===== config.mk =====
export PLATFORM = ihp-sg13g2
export DESIGN_NAME = priority_4_decoder
export DESIGN_NICKNAME = d
export VERILOG_FILES = /design/src/rtl/priority_4_decoder.sv
export SDC_FILE = /design/constraint.sdc
export NUM_CORES = 1
export LEC_CHECK = 0
export ABC_AREA = 1
export BUFFER_PORTS_ARGS = -buffer_cell sg13g2_buf_2
export CAP_MARGIN = 40
export CORE_AREA = 20 20 83 86
export CTS_CLUSTER_SIZE = 7
export DETAILED_ROUTE_END_ITERATION = 8
export DIE_AREA = 0 0 103 106
export MAX_ROUTING_LAYER = Metal4
export PLACE_DENSITY = 0.7
export SLEW_MARGIN = 20
export SYNTH_ARGS = -nofsm -noshare
export SYNTH_HDL_FRONTEND = slang
export SYNTH_SLANG_ARGS = --single-unit

===== constraint.sdc =====
create_clock -name clk -period 1.4 [get_ports clk]
set_clock_uncertainty 0.2 [all_clocks]
set_input_delay 0.28 -clock clk [delete_from_list [all_inputs] [get_ports clk]]
set_output_delay 0.28 -clock clk [all_outputs]
set_load 0.01 [all_outputs]

===== src/rtl/priority_4_decoder.sv =====
// priority_4_decoder: packs a frame of 2-bit codes into one-hot nibble slots and holds it until the consumer takes it
module priority_4_decoder #(
  parameter int FRAME = 4,
  parameter int CW = $clog2(FRAME) + 1
) (
  input  logic               clk,
  input  logic               rst,
  input  logic               in_valid,
  output logic               in_ready,
  input  logic [1:0]         in_code,
  input  logic               in_last,
  output logic               out_valid,
  input  logic               out_ready,
  output logic [4*FRAME-1:0] out_data,
  output logic [CW-1:0]      out_len,
  output logic               out_short
);
  typedef enum logic {COLLECT, HOLD} state_t;
  state_t r_state, w_next;
  logic [CW-1:0] r_count;
  logic [4*FRAME-1:0] r_slots;
  logic w_accept, w_close, w_release;
  assign w_accept = in_valid && r_state == COLLECT;
  assign w_close = w_accept && (in_last || r_count == CW'(FRAME - 1));
  assign w_release = r_state == HOLD && out_ready;
  always_ff @(posedge clk or posedge rst)
    if (rst) r_state <= COLLECT;
    else r_state <= w_next;
  always_comb
    w_next = r_state == COLLECT ? (w_close ? HOLD : COLLECT) : (out_ready ? COLLECT : HOLD);
  always_comb begin
    in_ready = r_state == COLLECT;
    out_valid = r_state == HOLD;
    out_data = r_slots;
    out_len = r_count;
    out_short = r_state == HOLD && r_count < CW'(FRAME);
  end
  always_ff @(posedge clk or posedge rst)
    if (rst) begin
      r_count <= '0;
      r_slots <= '0;
    end else if (w_release) begin
      r_count <= '0;
      r_slots <= '0;
    end else if (w_accept) begin
      r_count <= r_count + 1'b1;
      for (int k = 0; k < FRAME; k++)
        if (r_count == CW'(k)) r_slots[4*k +: 4] <= 4'b0001 << in_code;
    end
endmodule

# Word level (Yosys, flattened, before mapping)

Cells that the tools add are included.

Register bits after elaboration: 20
Output and inout bits: 22
Bits of input ports: 7

$lt $le $gt $ge: 1
Multiplexer cells: 11
Reductions and logical operators: 15
Eq/ne operators: 3
Add/sub/neg operators: 1
Shifts and indexed selects: 1
Bitwise gates (word level): 1

Operators with widths:

| cell                  | number |
|---|---|
| $mux W16              | 2 |
| $mux W4               | 4 |
| $reduce_bool A2 Y1    | 5 |
| $reduce_and A2 Y1     | 4 |
| $eq A3 B2 Y1 const B  | 2 |
| $mux W3               | 2 |
| $logic_and A1 B1 Y1   | 4 |
| $shl A1 B2 Y4 const A | 1 |
| $add A3 B1 Y3 const B | 1 |
| $eq A3 B1 Y1 const B  | 1 |
| $logic_not A3 Y1      | 1 |
| $lt A3 B3 Y1 const B  | 1 |
| $mux W1               | 3 |
| $logic_or A1 B1 Y1    | 1 |
| $not A1 Y1            | 1 |

# Logic depth before layout (Yosys ltp)

Gate-level depths: netlist of run 1.

Depth after elaboration: 5
Depth in mapped cells: 6

# Worst setup path before layout of run 1

No wires, ideal clock.

Path type: input to register
Start point: input port in_valid
End point: register r_slots[10] (netlist: out_data[10])
Setup time: 0.117 ns
Arrival time: 0.704 ns
Path buffers: 0
Stages: 6
Setup slack: 0.379 ns
Cells stage by stage: inv_4 nor2_2 nand3_1 inv_2 nand2_1 nand2_1

Longest elaborated chain between the ends: 3

Ends and longest elaborated chain:

| item                                | RTL line | RTL |
|---|---|---|
| start: declaration                  | 8        | `input logic in_valid,` |
| $logic_and A1 B1 Y1                 | 23       | `assign w_accept = in_valid && r_state == COLLECT;` |
| $reduce_bool A2 Y1 (no source line) | -        |  |
| $reduce_and A2 Y1 (no source line)  | -        |  |
| end signal: indexed assignment      | 48       | `if (r_count == CW'(k)) r_slots[4*k +: 4] <= 4'b0001 << in_code;` |
| end: declaration                    | 21       | `logic [4*FRAME-1:0] r_slots;` |

No other way between the ends.
A chain may end at the register's enable or synchronous reset.

# Worst setup path in the final report of run 1

Start point: register r_state (netlist: out_valid)
End point: output port out_short

Longest elaborated chain between the ends: 1

Ends and longest elaborated chain:

| item                     | RTL line | RTL |
|---|---|---|
| start: declaration       | 19       | `state_t r_state, w_next;` |
| start signal: assignment | 28       | `else r_state <= w_next;` |
| $logic_and A1 B1 Y1      | 36       | `out_short = r_state == HOLD && r_count < CW'(FRAME);` |
| end: declaration         | 16       | `output logic out_short` |

No other way between the ends.

==> flow_metrics.env, run 1 <==
export IMPL_synth_warnings=1
export IMPL_path_class="register to output pin"
export IMPL_pre_cts_slack_ns=0.1674
export IMPL_cts_buffer_depth=2
export IMPL_fin_crit_sh_pct=82.30
export IMPL_regToRegStartpoint="out_valid"
export IMPL_hold_path_class="register to register"
export IMPL_routed_wl_mm=3.328
export IMPL_taps=0
export IMPL_ys_types=13
export IMPL_min_from="out_data[6]"
export IMPL_avgViaCountPerCell=5.548
export IMPL_maxSlewViolCount=0
export IMPL_place_hpwl_mm=2.646
export IMPL_finalNetCount=155
export IMPL_syn_area_sq_um=1718
export IMPL_drv_cap=0
export IMPL_grt_pass1_vias=876
export IMPL_area_growth_pct=18.06
export IMPL_cts_resized=0
export IMPL_slew_headroom_pct=90.64
export IMPL_min_period_ns=1.152
export IMPL_use_metal2_pct=12.05
export IMPL_drc=0
export IMPL_die_y_microns=106
export IMPL_finalInstanceArea_sq_um=2029
export IMPL_antenna_found_initial=0
export IMPL_finalWorstSetupSlack_ns=0.2478
export IMPL_drt_iter0_drc=36
export IMPL_drv_fanout=0
export IMPL_insertion_delay_ns=0.19
export IMPL_diodes=0
export IMPL_peakVddDrop_mv=6.868
export IMPL_use_metal3_pct=7.538
export IMPL_grt_busiest_layer="Metal2"
export IMPL_cts_tree="done"
export IMPL_required_ns=0.92
export IMPL_grt_util_all_layers_pct=6.646
export IMPL_grt_first_pass_wirelength_mm=5.428
export IMPL_layout_drive_gt1_share_pct=28.08
export IMPL_postCtsSetupBuffers=0
export IMPL_r2r_setup_slack_ns=0.30
export IMPL_core_sq_um=3774
export IMPL_dr_pass1_iters=4
export IMPL_use_metal4_pct=0
export IMPL_setup_violations=0
export IMPL_cp_max_fo=6
export IMPL_cts_sinks=20
export IMPL_ios=29
export IMPL_leakage_nw=115.3
export IMPL_routedWlPerCell_microns=22.79
export IMPL_via_count=810
export IMPL_grt_overflow=0
export IMPL_start_util_pct=45.53
export IMPL_clk_pin_slew_worst_paths_ns=0.06
export IMPL_status="finished clean"
export IMPL_hold_depth=2
export IMPL_hold_path_end="out_data[6]"
export IMPL_dpl_instance_area_sq_um=1983
export IMPL_die_x_microns=103
export IMPL_hold_viol=0
export IMPL_place_gp_congestion=0.6210
export IMPL_seq_area_frac_synth_pct=57.02
export IMPL_setup_tns_ns=0
export IMPL_critPathArrivalTime_ns=0.67
export IMPL_port_buffers=28
export IMPL_tightest_slew_ns=0.2348
export IMPL_placementRows=16
export IMPL_ys_ff_latch=20
export IMPL_endpoint_kind="output pin"
export IMPL_hold_buffers=0
export IMPL_reg2regPathDepth=5
export IMPL_rsz0062_at_grt="no"
export IMPL_antenna_left=0
export IMPL_grt_max_degree=9
export IMPL_powerDensity_nw_per_um2=800.8
export IMPL_synth_fp_nets=118
export IMPL_die_area_sq_um=10920
export IMPL_avgSynthCellArea_sq_um=15.48
export IMPL_postSynthCellCount=111
export IMPL_timing_fmax_mhz=867.9
export IMPL_cp_start_kind="register"
export IMPL_cts_root_buf="buf_2"
export IMPL_rr_endpoint="out_data[11]"
export IMPL_cts_buffers_inserted=5
export IMPL_cts_htree_levels=2
[synth_stat cells, drive strengths merged]
| library cell | number | share of area, % |
|---|---|---|
| dfrbpq | 20 | 57 |
| o21ai | 2 | 1.1 |
| buf | 2 | 1.1 |
| nand3 | 22 | 12 |
| nor2 | 6 | 2.7 |
| a21oi | 2 | 1.1 |
| inv | 13 | 4.5 |
| nand2 | 40 | 17 |
| nor3 | 4 | 3.8 |
[cell usage in the layout, fill, tap and decap left out, types with 2 or more instances in the layout]
| cell | instances |
|---|---|
| a21oi_1 | 2 |
| nand3_1 | 22 |
| buf_2 | 33 |
| nor2_1 | 5 |
| buf_1 | 4 |
| dfrbpq_1 | 20 |
| nand2_1 | 39 |
| nor3_2 | 4 |
| o21ai_1 | 2 |
| inv_1 | 11 |
[logic make-up after synthesis]
family	synth area share (%)
compound gates	2.112
flops	57.02
buf+inv	5.597
simple gates	35.27
[state kept, by name, summed over array words and instances, names as in the netlist]
register and count:
out_valid 1, out_data 16, out_len 3
[layer usage]
layer / vias up / routed length, microns
Metal1: 441 / -
Metal2: 364 / 1724
Metal3: 5 / 1552
Metal4: 0 / 50
Metal5: - / 0
[power by group]
group | internal [mW] | total (mW) | switching, mW
Combinational | 0.161 | 0.404 | 0.243
Sequential | 0.956 | 1.03 | 0.0730
Clock | 0.0711 | 0.191 | 0.120
[through the flow]
step	cells	power, mW	utilization [%]	hold WS (ns)
4_1_cts	146	1.646	53.75	0.1015
5_1_grt	146	1.722	53.75	0.1122
3_5_place_dp	141	1.457	52.55	0.08450
3_3_place_gp	141	1.445	52.55	0.08281
2_1_floorplan	111	1.262	-	0.09635
6_report	146	1.624	53.75	0.09843
[worst max-delay path by stage]
stage | start | slack (ns) | endpoint | cells after the start
5_1_grt | out_valid | 0.17 | out_short | 3
2_1_floorplan | rst | 0.38 | out_data[0] | 1
6_report | out_valid | 0.25 | out_short | 3
3_3_place_gp | in_valid | 0.17 | out_data[9] | 7
4_1_cts | out_valid | 0.22 | out_short | 3
3_5_place_dp | in_valid | 0.17 | out_data[9] | 7
[critical path, stage by stage (launching register included)]
cell,delay (ns)
dfrbpq_1,0.25
inv_1,0.08
nor2_1,0.06
buf_2,0.09
[final cells by class]
cell class              count  area (sq um)
clock buffers               5         45.36
fillers                   228          1745
inverters                  13         78.02
multi-input cells          76         642.3
flip-flops and latches     20         979.8
repair buffers             32         283.0
Note: power is estimated with default switching activity, not from simulation.
==> run 2: changes to the inputs <==
- clock period: 1.4 -> 1.2 ns (I/O delays scaled with it)
==> flow_metrics.env, run 2 (same netlist as run 1, synthesis figures left out) <==
export IMPL_status="finished clean"
export IMPL_finalNetCount=159
export IMPL_ios=29
export IMPL_critPathArrivalTime_ns=0.97
export IMPL_min_period_ns=1.096
export IMPL_cp_max_fo=7
export IMPL_place_gp_congestion=0.6198
export IMPL_final_common_cell="nand2_1"
export IMPL_grt_util_all_layers_pct=6.578
export IMPL_grt_max_degree=9
export IMPL_endpoint_kind="register"
export IMPL_cts_buffers_inserted=5
export IMPL_hold_viol=0
export IMPL_dpl_instance_area_sq_um=2016
export IMPL_via_count=839
export IMPL_cts_resized=0
export IMPL_hold_path_class="primary input to register"
export IMPL_postCtsSetupBuffers=0
export IMPL_placementRows=16
export IMPL_drc=0
export IMPL_cts_buffer_depth=2
export IMPL_cp_start_kind="register"
export IMPL_rsz0062_at_grt="no"
export IMPL_maxSlewViolCount=0
export IMPL_wl_metal2_mm=1.844
export IMPL_powerDensity_nw_per_um2=925.8
export IMPL_r2r_setup_slack_ns=0.10
export IMPL_area_growth_pct=20.06
export IMPL_timing_fmax_mhz=912.5
export IMPL_drv_cap=0
export IMPL_required_ns=1.08
export IMPL_cts_sinks=20
export IMPL_setup_tns_ns=0
export IMPL_start_util_pct=45.53
export IMPL_largest_reg_flops=16
export IMPL_die_x_microns=103
export IMPL_grt_first_pass_wirelength_mm=5.450
export IMPL_routedWlPerCell_microns=22.58
export IMPL_antenna_left=0
export IMPL_cts_root_buf="buf_2"
export IMPL_cts_htree_levels=2
export IMPL_insertion_delay_ns=0.19
export IMPL_drv_fanout=0
export IMPL_routed_wl_mm=3.387
export IMPL_die_area_sq_um=10920
export IMPL_path_class="register to register"
export IMPL_taps=0
export IMPL_setup_violations=0
export IMPL_tightest_slew_ns=0.2103
export IMPL_peakVddDrop_mv=5.477
export IMPL_layout_drive_gt1_share_pct=29.33
export IMPL_place_hpwl_mm=2.757
export IMPL_port_buffers=28
export IMPL_slew_headroom_pct=91.61
export IMPL_avgViaCountPerCell=5.593
export IMPL_drt_iter0_drc=49
export IMPL_fillCellCount=235
export IMPL_diodes=0
export IMPL_cts_tree="done"
export IMPL_wl_metal3_mm=1.519
export IMPL_clk_pin_slew_worst_paths_ns=0.05
export IMPL_grt_overflow=0
export IMPL_core_sq_um=3774
export IMPL_antenna_found_initial=0
export IMPL_leakage_nw=112.3
export IMPL_hold_buffers=0
export IMPL_dr_wl_metal4_microns=23
export IMPL_finalInstanceArea_sq_um=2063
export IMPL_fin_crit_sh_pct=91.32
export IMPL_grt_pass1_vias=909
export IMPL_dr_pass1_iters=4
export IMPL_die_y_microns=106
export IMPL_final_cell_mix="nand2_1 (39), buf_2 (35), nand3_1 (22), dfrbpq_1 (19), inv_1 (11)"
==> run 2: cell types whose count changed in the layout (fill, tap and decap cells not counted) <==
cell	before	now
buf_2	33	35
buf_1	4	6
dfrbpq_2	0	1
dfrbpq_1	20	19
==> run 2: power breakdown <==
group | internal (mW) | switching, mW
sequential | 1.12 | 0.0886
clock | 0.0827 | 0.129
combinational | 0.198 | 0.291
total | 1.40 | 0.509
==> run 2: cell type report <==
type / count / area, sq um / share of cell area, %
clock buffers: 5 / 45.36 / 2.199
inverters: 13 / 78.02 / 3.782
multi-input cells: 76 / 642.3 / 31.13
flip-flops and latches: 20 / 981.6 / 47.58
repair buffers: 36 / 315.7 / 15.30
==> run 2: final timing paths <==
check                             from      endpoint  depth (start not counted)
min reg2reg                out_data[9]   out_data[9]                          2
max in group asynchronous          rst    out_len[2]                          3
min                            in_last     out_valid                          3
max                         out_len[0]  out_data[14]                          6
max reg2reg                 out_len[0]  out_data[14]                          6
min in group asynchronous          rst   out_data[3]                          2
==> run 2: per-stage QoR <==
step                power [mW]  hold slack [ns]  instances  utilization (%)  worst slack, ns
floorplan                1.472          0.09635        111                -           0.2186
finish                   1.910          0.07707        150            54.66           0.1041
global placement         1.701          0.08241        145            53.41          0.07800
detailed placement       1.719          0.08457        145            53.41          0.03027
global route             2.025          0.08212        150            54.66          0.01470
CTS                      1.926          0.07344        150            54.62          0.04933
==> run 2: layer usage <==
layer / vias up / GRT usage [%] / part of all wire, %
Metal1: 450 / - / -
Metal2: 385 / 11.95 / 54
Metal4: 0 / 0 / 0.68
Metal3: 4 / 7.439 / 45
Metal5: - / - / 0
==> run 2: critical path, stage by stage, from the launching register on <==
cell and delay (ns):
dfrbpq_1 0.24, nand2_1 0.11, nor2_1 0.09, nand2_2 0.12, inv_1 0.10, nand2_1 0.07, nand2_1 0.05
==> run 3: changes to the inputs <==
- MAX_ROUTING_LAYER: Metal4 -> unset
- clock period: 1.2 -> 1.33 ns (I/O delays scaled with it)
==> flow_metrics.env, run 3 (same netlist as run 1, synthesis figures left out) <==
export IMPL_status="finished clean"
export IMPL_die_area_sq_um=10920
export IMPL_die_y_microns=106
export IMPL_placementRows=16
export IMPL_drt_iter0_drc=48
export IMPL_grt_util_all_layers_pct=4.460
export IMPL_cts_htree_levels=2
export IMPL_start_util_pct=45.53
export IMPL_hold_path_class="primary input to register"
export IMPL_cts_resized=0
export IMPL_r2r_setup_slack_ns=0.14
export IMPL_clk_pin_slew_worst_paths_ns=0.06
export IMPL_setup_violations=0
export IMPL_required_ns=1.21
export IMPL_min_period_ns=1.194
export IMPL_top_layer="Metal4"
export IMPL_endpoint_kind="register"
export IMPL_postCtsSetupBuffers=0
export IMPL_core_sq_um=3774
export IMPL_final_cell_mix="nand2_1 (39), buf_2 (33), nand3_1 (22), dfrbpq_1 (20), inv_1 (11)"
export IMPL_peakVddDrop_mv=5.851
export IMPL_timing_fmax_mhz=837.5
export IMPL_grt_first_pass_wirelength_mm=5.119
export IMPL_taps=0
export IMPL_routedWlPerCell_microns=22.51
export IMPL_area_growth_pct=18.48
export IMPL_drv_fanout=0
export IMPL_cts_sinks=20
export IMPL_port_buffers=28
export IMPL_slew_headroom_pct=90.96
export IMPL_cp_max_fo=8
export IMPL_min_from="in_last"
export IMPL_layout_drive_gt1_share_pct=27.89
export IMPL_diodes=0
export IMPL_dr_pass1_iters=4
export IMPL_finalInstanceArea_sq_um=2036
export IMPL_grt_max_degree=9
export IMPL_tightest_slew_ns=0.2266
export IMPL_antenna_left=0
export IMPL_rr_endpoint="out_data[6]"
export IMPL_die_x_microns=103
export IMPL_ios=29
export IMPL_reg2regPathDepth=5
export IMPL_antenna_found_initial=0
export IMPL_regToRegStartpoint="out_valid"
export IMPL_setup_tns_ns=0
export IMPL_place_hpwl_mm=2.696
export IMPL_rsz0062_at_grt="no"
export IMPL_wl_metal2_mm=1.782
export IMPL_cts_root_buf="buf_2"
export IMPL_critPathArrivalTime_ns=1.07
export IMPL_maxSlewViolCount=0
export IMPL_hold_depth=3
export IMPL_fin_crit_sh_pct=89.77
export IMPL_dpl_instance_area_sq_um=1990
export IMPL_grt_pass1_vias=827
export IMPL_hold_path_end="out_valid"
export IMPL_wl_metal3_mm=1.522
export IMPL_drc=0
export IMPL_routed_wl_mm=3.309
export IMPL_hold_buffers=0
export IMPL_final_common_cell="nand2_1"
export IMPL_hold_viol=0
export IMPL_power_mw=1.714
export IMPL_largest_reg_flops=16
export IMPL_dr_wl_metal4_microns=4
export IMPL_grt_overflow=0
export IMPL_place_gp_congestion=0.5054
export IMPL_avgViaCountPerCell=5.524
export IMPL_cts_buffer_depth=2
export IMPL_insertion_delay_ns=0.19
export IMPL_cts_tree="done"
export IMPL_powerDensity_nw_per_um2=841.9
export IMPL_cp_start_kind="register"
export IMPL_cts_buffers_inserted=5
export IMPL_fillCellCount=228
export IMPL_drv_cap=0
export IMPL_leakage_nw=114.6
export IMPL_path_class="register to register"
export IMPL_via_count=812
export IMPL_finalNetCount=156
run 3: through the flow:
stage / utilization [%] / cells / setup WS, ns / hold WS, ns
after CTS: 53.94 / 147 / 0.1291 / 0.09378
after global placement: 52.74 / 142 / 0.1188 / 0.08246
after floorplan: - / 111 / 0.3226 / 0.09635
after global routing: 53.94 / 147 / 0.04115 / 0.1003
final: 53.94 / 147 / 0.1360 / 0.09583
after detailed placement: 52.74 / 142 / 0.08390 / 0.08436
run 3: report_power, final:
| group | switching [mW] | total [mW] | internal [mW] |
|---|---|---|---|
| combinational | 0.258 | 0.429 | 0.171 |
| clock | 0.125 | 0.200 | 0.0748 |
| sequential | 0.0776 | 1.08 | 1.01 |
| total | 0.461 | 1.71 | 1.25 |
run 3: layout make-up:
type	instances	area (sq um)	area share [%]
Sequential cell	20	979.8	48.13
Timing Repair Buffer	33	290.3	14.26
Inverter	13	78.02	3.832
Multi-Input combinational cell	76	642.3	31.55
Clock buffer	5	45.36	2.228
run 3: how the worst max path moves through the flow:
stage	to	from	cells past startpoint	slack, ns
floorplan	out_data[10]	in_valid	6	0.32
global placement	out_data[1]	out_ready	6	0.12
detailed placement	out_data[6]	out_ready	6	0.08
CTS	out_data[6]	out_valid	5	0.13
global route	out_data[5]	out_valid	5	0.04
finish	out_data[6]	out_valid	5	0.14
run 3: worst max-delay path: stages, from the launching register on:
cell	delay, ns
dfrbpq_1	0.24
nand2_1	0.12
buf_1	0.16
buf_1	0.19
nand3_1	0.12
nand2_1	0.04
run 3: metal layers:
metal   global-route usage, %  vias up
Metal4                      0        0
Metal2                  11.22      363
Metal3                  7.209        4
Metal1                      -      445
Metal5                      0        -
